**src/rtl/vram_write_sched.sv**
```systemverilog
// Single write-port owner for the frame-buffer RAM: capture/OSD arbitration plus clear sweeps.
// Optional OSD port enabled by defining VRAM_OSD_EN; otherwise osd_ready is tied low.
module vram_write_sched #(
    parameter int   ADDR_W    = 18,
    parameter int   FB_WORDS  = 192000,
    parameter logic CLEAR_VAL = 1'b0
) (
    input  logic              dotclk,
    input  logic              reset,
    input  logic              cap_valid,
    input  logic [ADDR_W-1:0] cap_addr,
    input  logic              cap_data,
    input  logic              clear_req,
    input  logic              osd_valid,
    input  logic [ADDR_W-1:0] osd_addr,
    input  logic              osd_data,
    output logic              osd_ready,
    output logic              wren,
    output logic [ADDR_W-1:0] waddr,
    output logic              wdata,
    output logic              clear_busy,
    output logic              clear_done,
    output logic [15:0]       drop_count
);

    typedef enum logic [1:0] {
        ST_NORMAL = 2'd0,
        ST_CLEAR  = 2'd1,
        ST_DONE   = 2'd2
    } state_t;

    localparam logic [ADDR_W:0]   FB_LIMIT  = (ADDR_W+1)'(FB_WORDS);
    localparam logic [ADDR_W-1:0] LAST_ADDR = ADDR_W'(FB_WORDS - 1);

    state_t              state_q, state_d;
    logic [ADDR_W-1:0]   ctr_q, ctr_d;
    logic                wren_q, wren_d;
    logic [ADDR_W-1:0]   waddr_q, waddr_d;
    logic                wdata_q, wdata_d;
    logic                clear_done_q, clear_done_d;
    logic [15:0]         drop_q, drop_d;
    logic                drop_inc;
    logic                cap_in_range;
    logic                osd_in_range;

    assign cap_in_range = ({1'b0, cap_addr} < FB_LIMIT);
    assign osd_in_range = ({1'b0, osd_addr} < FB_LIMIT);

`ifdef VRAM_OSD_EN
    assign osd_ready = (state_q == ST_NORMAL) && !cap_valid;
`else
    logic osd_unused;
    assign osd_ready  = 1'b0;
    assign osd_unused = ^{osd_valid, osd_addr, osd_data, osd_in_range};
`endif

    always_comb begin
        state_d      = state_q;
        ctr_d        = ctr_q;
        wren_d       = 1'b0;
        waddr_d      = waddr_q;
        wdata_d      = wdata_q;
        drop_inc     = 1'b0;
        clear_done_d = (state_q == ST_DONE);

        case (state_q)
            ST_NORMAL: begin
                // A clear request steals the cycle from capture; that pixel counts as dropped.
                if (cap_valid) begin
                    if (clear_req || !cap_in_range) begin
                        drop_inc = 1'b1;
                    end else begin
                        wren_d  = 1'b1;
                        waddr_d = cap_addr;
                        wdata_d = cap_data;
                    end
                end else if (osd_valid && osd_ready && osd_in_range) begin
                    wren_d  = 1'b1;
                    waddr_d = osd_addr;
                    wdata_d = osd_data;
                end
                if (clear_req) begin
                    state_d = ST_CLEAR;
                    ctr_d   = '0;
                end
            end

            ST_CLEAR: begin
                wren_d   = 1'b1;
                waddr_d  = ctr_q;
                wdata_d  = CLEAR_VAL;
                drop_inc = cap_valid;
                // Retrigger wins over completion so a late request always gets a full sweep.
                if (clear_req) begin
                    ctr_d = '0;
                end else if (ctr_q == LAST_ADDR) begin
                    state_d = ST_DONE;
                    ctr_d   = '0;
                end else begin
                    ctr_d = ctr_q + 1'b1;
                end
            end

            ST_DONE: begin
                drop_inc = cap_valid;
                ctr_d    = '0;
                state_d  = clear_req ? ST_CLEAR : ST_NORMAL;
            end

            default: begin
                state_d = ST_NORMAL;
                ctr_d   = '0;
            end
        endcase

        drop_d = (drop_inc && (drop_q != 16'hFFFF)) ? drop_q + 16'd1 : drop_q;
    end

    always_ff @(posedge dotclk) begin
        if (reset) begin
            state_q      <= ST_NORMAL;
            ctr_q        <= '0;
            wren_q       <= 1'b0;
            waddr_q      <= '0;
            wdata_q      <= 1'b0;
            clear_done_q <= 1'b0;
            drop_q       <= '0;
        end else begin
            state_q      <= state_d;
            ctr_q        <= ctr_d;
            wren_q       <= wren_d;
            waddr_q      <= waddr_d;
            wdata_q      <= wdata_d;
            clear_done_q <= clear_done_d;
            drop_q       <= drop_d;
        end
    end

    assign wren       = wren_q;
    assign waddr      = waddr_q;
    assign wdata      = wdata_q;
    assign clear_busy = (state_q == ST_CLEAR);
    assign clear_done = clear_done_q;
    assign drop_count = drop_q;

endmodule
```
**config.mk**
```make
export PLATFORM = ihp-sg13g2
export DESIGN_NAME = vram_write_sched
export DESIGN_NICKNAME = d
export VERILOG_FILES = /design/src/rtl/vram_write_sched.sv
export SDC_FILE = /design/constraint.sdc
export NUM_CORES = 1
export LEC_CHECK = 0
export ABC_AREA = 1
export BUFFER_PORTS_ARGS = -buffer_cell sg13g2_buf_4
export CORE_ASPECT_RATIO = 0.9
export CORE_MARGIN = 20
export CORE_UTILIZATION = 56
export CTS_CLUSTER_SIZE = 4
export DETAILED_ROUTE_END_ITERATION = 8
export PLACE_DENSITY = 0.93
export SYNTH_ARGS = -nofsm -noshare
export SYNTH_HDL_FRONTEND = slang
export SYNTH_SLANG_ARGS = --single-unit
```
**constraint.sdc**
```tcl
create_clock -name dotclk -period 4 [get_ports dotclk]
set_input_delay 0.2 -clock dotclk [delete_from_list [all_inputs] [get_ports dotclk]]
set_output_delay 0.2 -clock dotclk [all_outputs]
set_load 0.01 [all_outputs]
```
==> results of run 1 <==
power groups by stage:
stage	Combinational, uW	Clock, uW	Sequential, uW
final	83.4	471	795
after global routing	92.2	500	796
after CTS	82.8	479	795
after detailed placement	82.4	0	803
after global placement	79.8	0	802
after floorplan	41.2	0	804
kinds of logic after synthesis:
family | after synthesis
flip-flops | 57
AO/OA/AOI/OAI | 76
other | 2
AND/OR/NAND/NOR | 132
XOR/XNOR | 14
buffers and inverters | 68
final cells by class:
type,count,area [sq um],area share
sequential,57,2790,0.393
multi-input combinational,222,2190,0.308
timing repair buffer,78,1000,0.141
tie,58,421,0.0592
clock buffer,17,392,0.0551
inverter,50,276,0.0388
clock inverter,7,38.1,0.00536
synth_stat cells, types with 3 or more instances:
cell             number
sg13g2_buf_4          4
sg13g2_a21oi_2       11
sg13g2_a22oi_1        7
sg13g2_nand2b_1       4
sg13g2_inv_1         48
sg13g2_o21ai_1       20
sg13g2_a221oi_1      13
sg13g2_dfrbpq_1      57
sg13g2_nor2b_1        3
sg13g2_nor2_1        30
sg13g2_nand2_1       33
sg13g2_xor2_1         4
sg13g2_nand3_1       20
sg13g2_nand2_2       13
sg13g2_xnor2_1       10
sg13g2_nand4_1        4
sg13g2_buf_1         12
sg13g2_a21oi_1       24
sg13g2_nor3_1        14
stage by stage:
| stage | utilization | total power [uW] |
|---|---|---|
| final | 0.756 | 1350 |
| after global routing | 0.756 | 1390 |
| after CTS | 0.756 | 1360 |
| after detailed placement | 0.710 | 885 |
| after global placement | 0.710 | 882 |
| after floorplan | - | 845 |
placed cells by master, fill, tap and decap left out, drive strengths merged:
cell type,instances
a22oi,7
and2,3
tielo,1
a221oi,13
o21ai,20
a21o,1
nand3,20
buf,95
dfrbpq,57
nand4,4
nor2b,4
and3,1
a21oi,35
nand3b,1
nor4,2
nand2b,4
xor2,4
nand2,46
nor2,31
nor3,16
inv,57
xnor2,10
tiehi,57
worst max-delay path by stage:
stage                    endpoint  slack (ps)
floorplan           drop_count[5]        2460
global placement    drop_count[2]        1910
detailed placement  drop_count[2]        1780
CTS                 drop_count[2]        1780
global route        drop_count[2]        1510
finish              drop_count[2]        1800
registers in the layout (all words and copies together) (netlist names):
name and count:
wdata 1, wren 1, waddr 18, drop_count 16
ctr_q 18, clear_done 1, state_q 2
layer usage:
layer / vias to the layer above / part of all wire
Metal1: 1421 / -
Metal2: 1180 / 0.53
Metal3: 68 / 0.43
Metal4: 4 / 0.038
Metal5: - / 0.0022
==> results by group, run 1 <==
Status
  – Result of the run: finished, violations left
  – Violated checks: max-fanout violations

Detailed routing
  – Length of routed Metal3 wiring: 4.63 mm
  – Length of routed wiring on Metal2: between 5 and 6 mm
  – Final wirelength: 10.7 mm
  – Average vias per placed instance: approximately 5.5
  – Remaining antenna violation count: 0
  – Total DRC errors in the routed layout: 0
  – Post-detailed-route wirelength per cell: 21.9 microns
  – Routed vias: roughly 2,700
  – Drt pass-1 iters: 4
  – Length of routed Metal4 wiring: slightly above 400 microns
  – 1st-iter DRT viols: approximately 140

Synth
  – Xor/xnor cell area share of the yosys netlist: 0.0372
  – Mean Syn Cell Area: between 15 and 20 sq um
  – Synth unique cells: 32
  – Total number of yosys warnings: 1
  – Sequential fraction of the synthesis area: 0.511
  – Post-synth top flop: sg13g2_dfrbpq_1
  – Fraction of the mapped netlist area in simple logic gates: 0.210
  – Proportion of synthesized area in mux cells: 0
  – Top area cells in the synthesized netlist: sg13g2_dfrbpq_1, sg13g2_inv_1, sg13g2_nand2_1
  – Dominant combinational cell family by area after synthesis: simple AND/OR/NAND/NOR gates
  – Cell area after synthesis: approximately 5500 sq um
  – Compound-cell area share of the yosys netlist: 0.153
  – Cells after Synth: 349
  – Post-synth top area share: 0.511
  – Synth Register Bits: 57
  – Leading area contributor after synthesis: sg13g2_dfrbpq_1

Global routing
  – Largest net degree at the start of global routing: 17
  – Metal2 track demand over resource in global routing: 0.214
  – Global routing's busiest layer: Metal2
  – Combined global-route utilization of all metal layers: 0.0793
  – Global routing usage on Metal4: 0.000990
  – Remaining global-route overflow: 0
  – Global-route wire length before repair: approximately 17 mm
  – Global Route Metal3 Usage: 0.117
  – Vias in the first global route: between 2,000 and 3,000
  – Antenna violations before repair: 0

Cells and area
  – Synthesis-to-finish area growth: 30.1%
  – Share of layout cells above drive strength 1: 0.221
  – Fillers: between 400 and 500
  – Post-layout nets: between 500 and 600
  – Antenna diode instance count: 0
  – Post-layout instance count excluding filler cells: roughly 490
  – Layout Cell Area excl Fill: about 7100 sq um

Critical path
  – Slowest cell on the critical path: sg13g2_nand3_1
  – Cell Chain, Critical Path: nand2_2 -> nor2b_2 -> nand4_1 -> nor3_2 -> nand3_1 -> nor3_2 -> nand3_1 -> nand2_2 -> buf_1 -> nand2_1 -> a21oi_1
  – Reg-to-reg critical path startpoint: drop_count[1]
  – Crit Path Class: reg2reg
  – Dominant delay contributor by cell family on the critical path: simple AND/OR/NAND/NOR gates
  – Crit path launch type: register
  – Bufs and invs on worst path: 1
  – Arrival time at the worst endpoint: 2390 ps
  – Worst reg2reg setup slack: about 1800 ps
  – Startpoint of the worst setup timing path: drop_count[1]
  – Largest stage delay on the critical path: around 300 ps
  – Type of destination of the critical path: register
  – Stages on worst setup path: 11
  – Maximum fanout along the worst path: 8
  – Depth of the worst register-to-register path: 11
  – Worst endpoint required time: ~4200 ps
  – Worst R2R End: drop_count[2]

Timing
  – Time the final worst path needs with I/O delays and setup: ~2200 ps
  – Final setup fails: 0
  – WHS: between 30 and 40 ps
  – Maximum achievable frequency: around 460 MHz
  – Setup tns final: 0 ps
  – RSZ-0062 raised after global routing: no
  – Worst-case clock skew: 3.56 ps
  – Fin. max-slew vios: 0
  – Final worst setup slack: around 1800 ps
  – Max-Slew Margin vs Limit: 0.871
  – Final critical-path share of the clock period: 0.549
  – Total count of hold-check failures in the final report: 0
  – Worst-Margin Slew: 323 ps
  – Pins over their fanout limit: 1

Placement
  – Placement Setup Slack: around 1800 ps
  – Placed standard-cell area: between 6000 and 7000 sq um
  – Detailed placer's ending HPWL: around 8.5 mm
  – Number of cells after detailed placement: 465
  – IO Port Bufs: 60
  – Weighted congestion reported at the end of routability-driven placement: between 0.5 and 0.6

Clock network
  – H-Tree Level Count: 4
  – Post_cts resized: 0
  – Cts bufs inserted: 17
  – Root cell of the clock tree: sg13g2_buf_4
  – Worst-skew pair later-pin latency: about 330 ps
  – Maximum buffer depth of the clock tree: 2
  – Clock transition at the registers of the reported paths: 30 ps
  – CTS tree: built
  – Buffer count from post-CTS setup fixing: 0
  – Count of hold-fix buffers inserted at cts: 0
  – CTS sink cnt: 57

Power
  – Worst vdd rail ir drop: around 2.6 mV
  – Gate power share: 0.062
  – Leakage power: between 0.15 and 0.2 uW
  – Switching part of the total power: 0.163
  – Clock network fraction of design power: 0.349
  – Total power divided by cell area: 190 nW/um^2
  – Net Switching: between 200 and 250 uW
  – Sequential power share: 0.589
  – Internal power contribution: 1130 uW

Hold path
  – Hold wc startpoint: reset
  – Worst Hold Path Cells: 2
  – Worst min-delay path category: in2reg
  – End of the worst hold path: ctr_q[14]

Floorplan
  – Die Y-Extent: ~130 microns
  – Number of rows created at floorplan: 24
  – Tap cell count: 0
  – Core area: around 9400 sq um
  – Die W: around 140 microns
  – Overall die area: between 15,000 and 20,000 sq um
  – # IOs: 82
  – Initial core utilization: 0.581

Run
  – Max Cap Viol: 0
No activity file was read; power rests on OpenSTA's default activity.
==> run 2: changes to the inputs <==
--- a/config.mk
+++ b/config.mk
@@ -9,10 +9,10 @@
 export BUFFER_PORTS_ARGS = -buffer_cell sg13g2_buf_4
 export CORE_ASPECT_RATIO = 0.9
 export CORE_MARGIN = 20
-export CORE_UTILIZATION = 56
+export CORE_UTILIZATION = 49
 export CTS_CLUSTER_SIZE = 4
 export DETAILED_ROUTE_END_ITERATION = 8
-export PLACE_DENSITY = 0.93
+export PLACE_DENSITY = 0.87
 export SYNTH_ARGS = -nofsm -noshare
 export SYNTH_HDL_FRONTEND = slang
 export SYNTH_SLANG_ARGS = --single-unit
==> constraint.sdc (replaced) <==
create_clock -name dotclk -period 1.9 [get_ports dotclk]
set_input_delay 0.095 -clock dotclk [delete_from_list [all_inputs] [get_ports dotclk]]
set_output_delay 0.095 -clock dotclk [all_outputs]
set_load 0.01 [all_outputs]
==> run 2 against run 1 <==
The flow still finishes with violations (max-fanout violations); clock skew grew 7.4 ps; design area grew 5.9%; setup slack lost 1700 ps; non-clock buffer count grew 29; clock power grew 110%; sequential cell count is the same; clock-buffer cell count is the same; maximum frequency grew 25%; die area grew 10%; routed wire length grew 8.4%; critical path type unchanged; highest routed layer unchanged.
==> results by group, run 2 (same netlist as run 1, synthesis figures left out) <==
Detailed routing
  – Average vias per placed instance: 5.53 (was 5.47)
  – Drt pass-1 iters: 4 (unchanged)
  – Remaining antenna violation count: 0 (unchanged)
  – Final wirelength: 11.6 mm (was 10.7 mm)
  – Routed vias: 2,866 (was 2,673)
  – 1st-iter DRT viols: 172 (was 144)
  – Total DRC errors in the routed layout: 0 (unchanged)
  – Post-detailed-route wirelength per cell: 22.4 microns (was 21.9 microns)

Timing
  – Max-Slew Margin vs Limit: 0.869 (was 0.871)
  – Total count of hold-check failures in the final report: 0 (unchanged)
  – Worst-case clock skew: 10.9 ps (was 3.56 ps)
  – Pins over their fanout limit: 1 (unchanged)
  – Final setup fails: 0 (unchanged)
  – Time the final worst path needs with I/O delays and setup: 1760 ps (was 2200 ps)
  – Fin. max-slew vios: 0 (unchanged)
  – Maximum achievable frequency: 569 MHz (was 455 MHz)
  – WHS: 31.8 ps (was 31.7 ps)
  – Worst-Margin Slew: 328 ps (was 323 ps)
  – Final worst setup slack: 141 ps (was 1800 ps)
  – Final critical-path share of the clock period: 0.926 (was 0.549)

Floorplan
  – Die Y-Extent: 140 microns (was 134 microns)
  – Die W: 151 microns (was 144 microns)
  – # IOs: 82 (unchanged)
  – Core area: 10,500 sq um (was 9410 sq um)
  – Tap cell count: 0 (unchanged)
  – Initial core utilization: 0.521 (was 0.581)
  – Overall die area: 21,200 sq um (was 19,300 sq um)
  – Number of rows created at floorplan: 25 (was 24)

Power
  – Leakage power: 0.239 uW (was 0.191 uW)
  – Worst vdd rail ir drop: 4.82 mV (was 2.64 mV)
  – Total power divided by cell area: 383 nW/um^2 (was 190 nW/um^2)

Clock network
  – Worst-skew pair later-pin latency: 330 ps (about the same)
  – Root cell of the clock tree: sg13g2_buf_4 (unchanged)
  – Clock transition at the registers of the reported paths: 30 ps (about the same)
  – H-Tree Level Count: 4 (unchanged)
  – Cts bufs inserted: 17 (unchanged)
  – CTS sink cnt: 57 (unchanged)
  – CTS tree: built (unchanged)
  – Maximum buffer depth of the clock tree: 2 (unchanged)

Run
  – Max Cap Viol: 0 (unchanged)

Critical path
  – Worst reg2reg setup slack: 140 ps (was 1800 ps)
  – Crit path launch type: register (unchanged)
  – Maximum fanout along the worst path: 6 (was 8)
  – Worst R2R End: drop_count[2] (unchanged)
  – Reg-to-reg critical path startpoint: drop_count[1] (unchanged)
  – Depth of the worst register-to-register path: 11 (unchanged)
  – Type of destination of the critical path: register (unchanged)
  – Worst endpoint required time: 2100 ps (was 4200 ps)
  – Crit Path Class: reg2reg (unchanged)
  – Arrival time at the worst endpoint: 1960 ps (was 2390 ps)

Global routing
  – Largest net degree at the start of global routing: 17 (unchanged)
  – Antenna violations before repair: 0 (unchanged)
  – Remaining global-route overflow: 0 (unchanged)
  – Global-route wire length before repair: 18.1 mm (was 17.2 mm)
  – Vias in the first global route: 2,829 (was 2,664)
  – Combined global-route utilization of all metal layers: 0.0756 (was 0.0793)

Placement
  – Placement Setup Slack: 131 ps (was 1780 ps)
  – Weighted congestion reported at the end of routability-driven placement: 0.529 (was 0.538)
  – IO Port Bufs: 60 (unchanged)
  – Placed standard-cell area: 6760 sq um (was 6680 sq um)
  – Detailed placer's ending HPWL: 8.43 mm (was 8.48 mm)

Hold path
  – Worst Hold Path Cells: 3 (was 2)
  – End of the worst hold path: waddr[14] (was ctr_q[14])
  – Hold wc startpoint: cap_addr[14] (was reset)
  – Worst min-delay path category: in2reg (unchanged)

Cells and area
  – Synthesis-to-finish area growth: 37.8% (was 30.1%)
  – Most common library cell in the layout ignoring fill and taps: sg13g2_buf_4 (unchanged)
  – Layout Cell Area excl Fill: 7530 sq um (was 7110 sq um)
  – Antenna diode instance count: 0 (unchanged)
  – Commonest cells after routing, fill and taps aside: sg13g2_buf_4, sg13g2_dfrbpq_1, sg13g2_tiehi (unchanged)
  – Post-layout nets: 556 (was 527)
  – Share of layout cells above drive strength 1: 0.218 (was 0.221)

Status
  – Violated checks: max-fanout violations (unchanged)
  – Result of the run: finished, violations left (unchanged)
==> run 2: cell types whose count changed in the layout (fill, tap and decap cells not counted) <==
cell                  before  now
sg13g2_dlygate4sd3_1       0   19
sg13g2_buf_1              18   23
sg13g2_buf_2               0    3
sg13g2_buf_8              16   18
==> run 2: cell type report <==
type	instances	area, sq um
clock buffer	17	392
sequential	57	2790
fill	476	2950
timing repair buffer	107	1420
clock inverter	7	38.1
inverter	50	276
multi-input combinational	222	2190
tie	58	421
==> run 2: how the worst max path moves through the flow <==
stage | startpoint | endpoint | slack [ps] | depth (start not counted)
after global routing | drop_count[1] | drop_count[3] | -6 | 11
after floorplan | drop_count[1] | drop_count[9] | 360 | 12
final | drop_count[1] | drop_count[2] | 140 | 11
after global placement | drop_count[1] | drop_count[0] | 230 | 11
after detailed placement | drop_count[1] | drop_count[2] | 130 | 11
after CTS | drop_count[1] | drop_count[2] | 90 | 11
==> run 2: through the flow <==
step | TNS, ps | instances | utilization | power (uW)
6_report | 0 | 518 | 0.718 | 2880
5_1_grt | -9.85 | 518 | 0.718 | 2970
4_1_cts | 0 | 514 | 0.715 | 2890
3_5_place_dp | 0 | 471 | 0.645 | 1870
3_3_place_gp | 0 | 471 | 0.645 | 1860
2_1_floorplan | 0 | 405 | - | 1780
==> run 2: what timing repair did <==
item / in CTS / in global routing
setup endpoints to repair: 0 / 15
resized for setup: 0 / 1
setup buffers: 0 / 4
hold endpoints to repair: 19 / 0
hold buffers: 19 / 0
==> run 2: worst max-delay path, cell delays in order, from the launching register on <==
cell             delay (ps)
sg13g2_dfrbpq_1         240
sg13g2_nand2_2           90
sg13g2_nor2b_2          110
sg13g2_nand4_1          220
sg13g2_nor3_2           170
sg13g2_nand3_1          170
sg13g2_nor3_2           130
sg13g2_nand3_1          150
sg13g2_nand2_2           60
sg13g2_buf_2            140
sg13g2_nand2_1           80
sg13g2_a21oi_1           80
==> run 2: power breakdown <==
group          switching, uW  internal (uW)  total, uW
sequential              12.4           1660       1670
clock                    351            644        995
combinational            109            103        212
total                    472           2410       2880
==> run 2: per-layer routing <==
metal,track usage,up-vias,routed length (microns)
Metal1,-,1476,-
Metal2,0.207,1281,6580
Metal4,0.000440,2,484
Metal3,0.109,107,4500
Metal5,0,-,16
==> run 3: changes to the inputs <==
--- a/config.mk
+++ b/config.mk
@@ -13,6 +13,7 @@
 export CTS_CLUSTER_SIZE = 4
 export DETAILED_ROUTE_END_ITERATION = 8
 export PLACE_DENSITY = 0.87
+export RECOVER_POWER = 100
 export SYNTH_ARGS = -nofsm -noshare
 export SYNTH_HDL_FRONTEND = slang
 export SYNTH_SLANG_ARGS = --single-unit
==> run 3 against run 2 <==
Cell count is the same; sequential power barely moved; critical path depth rose by 3; setup slack improved by 6.2 ps; core utilization shrank 1.6 points; global-route usage unchanged; the flow still finishes with violations (max-fanout violations); clock-buffer cell count did not move; die area unchanged; maximum frequency up 0.35%; power is 0.66% lower.
==> results by group, run 3 (same netlist as run 1, synthesis figures left out) <==
Timing
  – Pins over their fanout limit: 1 (unchanged)
  – Worst-Margin Slew: 290 ps (was 328 ps)
  – Setup tns final: 0 ps (unchanged)
  – Worst-case clock skew: 10.2 ps (was 10.9 ps)
  – WHS: 31.4 ps (was 31.8 ps)
  – Max-Slew Margin vs Limit: 0.885 (was 0.869)
  – Final critical-path share of the clock period: 0.922 (was 0.926)
  – Maximum achievable frequency: 571 MHz (was 569 MHz)
  – RSZ-0062 raised after global routing: no
  – Final setup fails: 0 (unchanged)
  – Fin. max-slew vios: 0 (unchanged)
  – Total count of hold-check failures in the final report: 0 (unchanged)
  – Time the final worst path needs with I/O delays and setup: 1750 ps (was 1760 ps)

Detailed routing
  – Post-detailed-route wirelength per cell: 22.3 microns (was 22.4 microns)
  – Remaining antenna violation count: 0 (unchanged)
  – Routed vias: 2,819 (was 2,866)
  – 1st-iter DRT viols: 177 (was 172)
  – Average vias per placed instance: 5.44 (was 5.53)
  – Drt pass-1 iters: 4 (unchanged)
  – Final wirelength: 11.6 mm (about the same)
  – Total DRC errors in the routed layout: 0 (unchanged)

Clock network
  – Clock transition at the registers of the reported paths: 30 ps (about the same)
  – CTS tree: built (unchanged)
  – Cts bufs inserted: 17 (unchanged)
  – Maximum buffer depth of the clock tree: 2 (unchanged)
  – Worst-skew pair later-pin latency: 330 ps (about the same)
  – Root cell of the clock tree: sg13g2_buf_4 (unchanged)
  – CTS sink cnt: 57 (unchanged)
  – H-Tree Level Count: 4 (unchanged)

Cells and area
  – Post-layout nets: 556 (unchanged)
  – Commonest cells after routing, fill and taps aside: sg13g2_dfrbpq_1, sg13g2_tiehi, sg13g2_inv_1 (was sg13g2_buf_4, sg13g2_dfrbpq_1, sg13g2_tiehi)
  – Share of layout cells above drive strength 1: 0.127 (was 0.218)
  – Antenna diode instance count: 0 (unchanged)
  – Fillers: 494 (was 476)
  – Synthesis-to-finish area growth: 34.7% (was 37.8%)

Status
  – Violated checks: max-fanout violations (unchanged)
  – Result of the run: finished, violations left (unchanged)

Critical path
  – Maximum fanout along the worst path: 4 (was 6)
  – Critical Path Most Common Cell: sg13g2_nand2_1
  – Arrival time at the worst endpoint: 1950 ps (was 1960 ps)
  – Largest stage delay on the critical path: 220 ps (was 240 ps)
  – Worst endpoint required time: 2100 ps (about the same)
  – Type of destination of the critical path: register (unchanged)
  – Crit Path Class: reg2reg (unchanged)
  – Cell Chain, Critical Path: nand2_1 -> inv_1 -> nand2_1 -> nor2b_1 -> nand3_1 -> nor2b_1 -> nand2_1 -> inv_2 -> nand2_2 -> nor2_2 -> inv_1 -> nor2_1 -> a21oi_1 -> nor3_1 (was nand2_2 -> nor2b_2 -> nand4_1 -> nor3_2 -> nand3_1 -> nor3_2 -> nand3_1 -> nand2_2 -> buf_2 -> nand2_1 -> a21oi_1)
  – Slowest cell on the critical path: sg13g2_dfrbpq_1 (unchanged)
  – Depth of the worst register-to-register path: 14 (was 11)
  – Crit path launch type: register (unchanged)

Global routing
  – Antenna violations before repair: 0 (unchanged)
  – Largest net degree at the start of global routing: 17 (unchanged)
  – Vias in the first global route: 2,829 (unchanged)
  – Combined global-route utilization of all metal layers: 0.0756 (unchanged)
  – Global-route wire length before repair: 18.1 mm (unchanged)
  – Remaining global-route overflow: 0 (unchanged)

Hold path
  – Worst min-delay path category: in2reg (unchanged)
  – Worst Hold Path Cells: 4 (was 3)

Floorplan
  – # IOs: 82 (unchanged)
  – Initial core utilization: 0.521 (unchanged)
  – Core area: 10,500 sq um (unchanged)
  – Tap cell count: 0 (unchanged)
  – Overall die area: 21,200 sq um (unchanged)
  – Number of rows created at floorplan: 25 (unchanged)
  – Die Y-Extent: 140 microns (unchanged)
  – Die W: 151 microns (unchanged)

Run
  – Max Cap Viol: 0 (unchanged)

Placement
  – Detailed placer's ending HPWL: 8.43 mm (unchanged)
  – Weighted congestion reported at the end of routability-driven placement: 0.529 (unchanged)
  – IO Port Bufs: 60 (unchanged)

Power
  – Total power divided by cell area: 389 nW/um^2 (was 383 nW/um^2)
  – Leakage power: 0.240 uW (was 0.239 uW)
  – Worst vdd rail ir drop: 4.94 mV (was 4.82 mV)
[run 3: cell count changes in the layout (fill, tap and decap cells not counted)]
| cell | previous run | this run |
|---|---|---|
| sg13g2_dlygate4sd2_1 | 0 | 20 |
| sg13g2_nand2_2 | 13 | 7 |
| sg13g2_and2_2 | 1 | 0 |
| sg13g2_and2_1 | 2 | 3 |
| sg13g2_inv_1 | 55 | 56 |
| sg13g2_inv_2 | 2 | 1 |
| sg13g2_nand2_1 | 33 | 39 |
| sg13g2_buf_1 | 23 | 42 |
| sg13g2_buf_8 | 18 | 17 |
| sg13g2_buf_4 | 61 | 23 |
[run 3: final timing paths]
check	startpoint	endpoint	slack, ps
hold / removal	reset	drop_count[0]	30
setup / recovery	ctr_q[0]	ctr_q[16]	150
hold reg to reg	waddr[10]	waddr[10]	300
setup reg to reg	ctr_q[0]	ctr_q[16]	150
[run 3: area by class of cell]
type	count	area, sq um	area share
Sequential cell	57	2790	0.380
Multi-Input combinational cell	222	2160	0.294
Clock buffer	17	392	0.0533
Timing Repair Buffer	107	1280	0.173
Tie cell	58	421	0.0572
Clock inverter	7	38.1	0.00518
Inverter	50	274	0.0372
[run 3: worst max-delay path: cells and delay by family, from the launching register on]
family / cells / cell delay [ps]
buf+inv: 3 / 230
compound gates: 1 / 110
simple gates: 10 / 1060
flops: 1 / 220
[run 3: stage by stage]
stage               instance area [sq um]  setup WS, ps  std cells  utilization  total power [uW]
floorplan                            5870           363        405            -              1780
global placement                     6760           226        471        0.645              1860
detailed placement                   6760           131        471        0.645              1870
CTS                                  7500          91.2        514        0.715              2890
global route                         7360          8.84        518        0.702              2960
finish                               7360           147        518        0.702              2860
[run 3: metal layers]
metal / track usage / routed length [microns] / vias up
Metal5: 0 / 0 / -
Metal4: 0.000440 / 514 / 0
Metal3: 0.109 / 4550 / 95
Metal2: 0.207 / 6500 / 1246
Metal1: - / - / 1478
[run 3: what timing repair did]
action                                 CTS  global route
setup buffers                            0             4
resized for setup                        0             1
hold buffers                            19             0
setup endpoints to repair                0            15
endpoints found under the hold margin   19             0
[run 3: report_power, final]
group	switching [uW]	internal, uW
Clock	350	644
Sequential	10.4	1660
Combinational	107	88.1
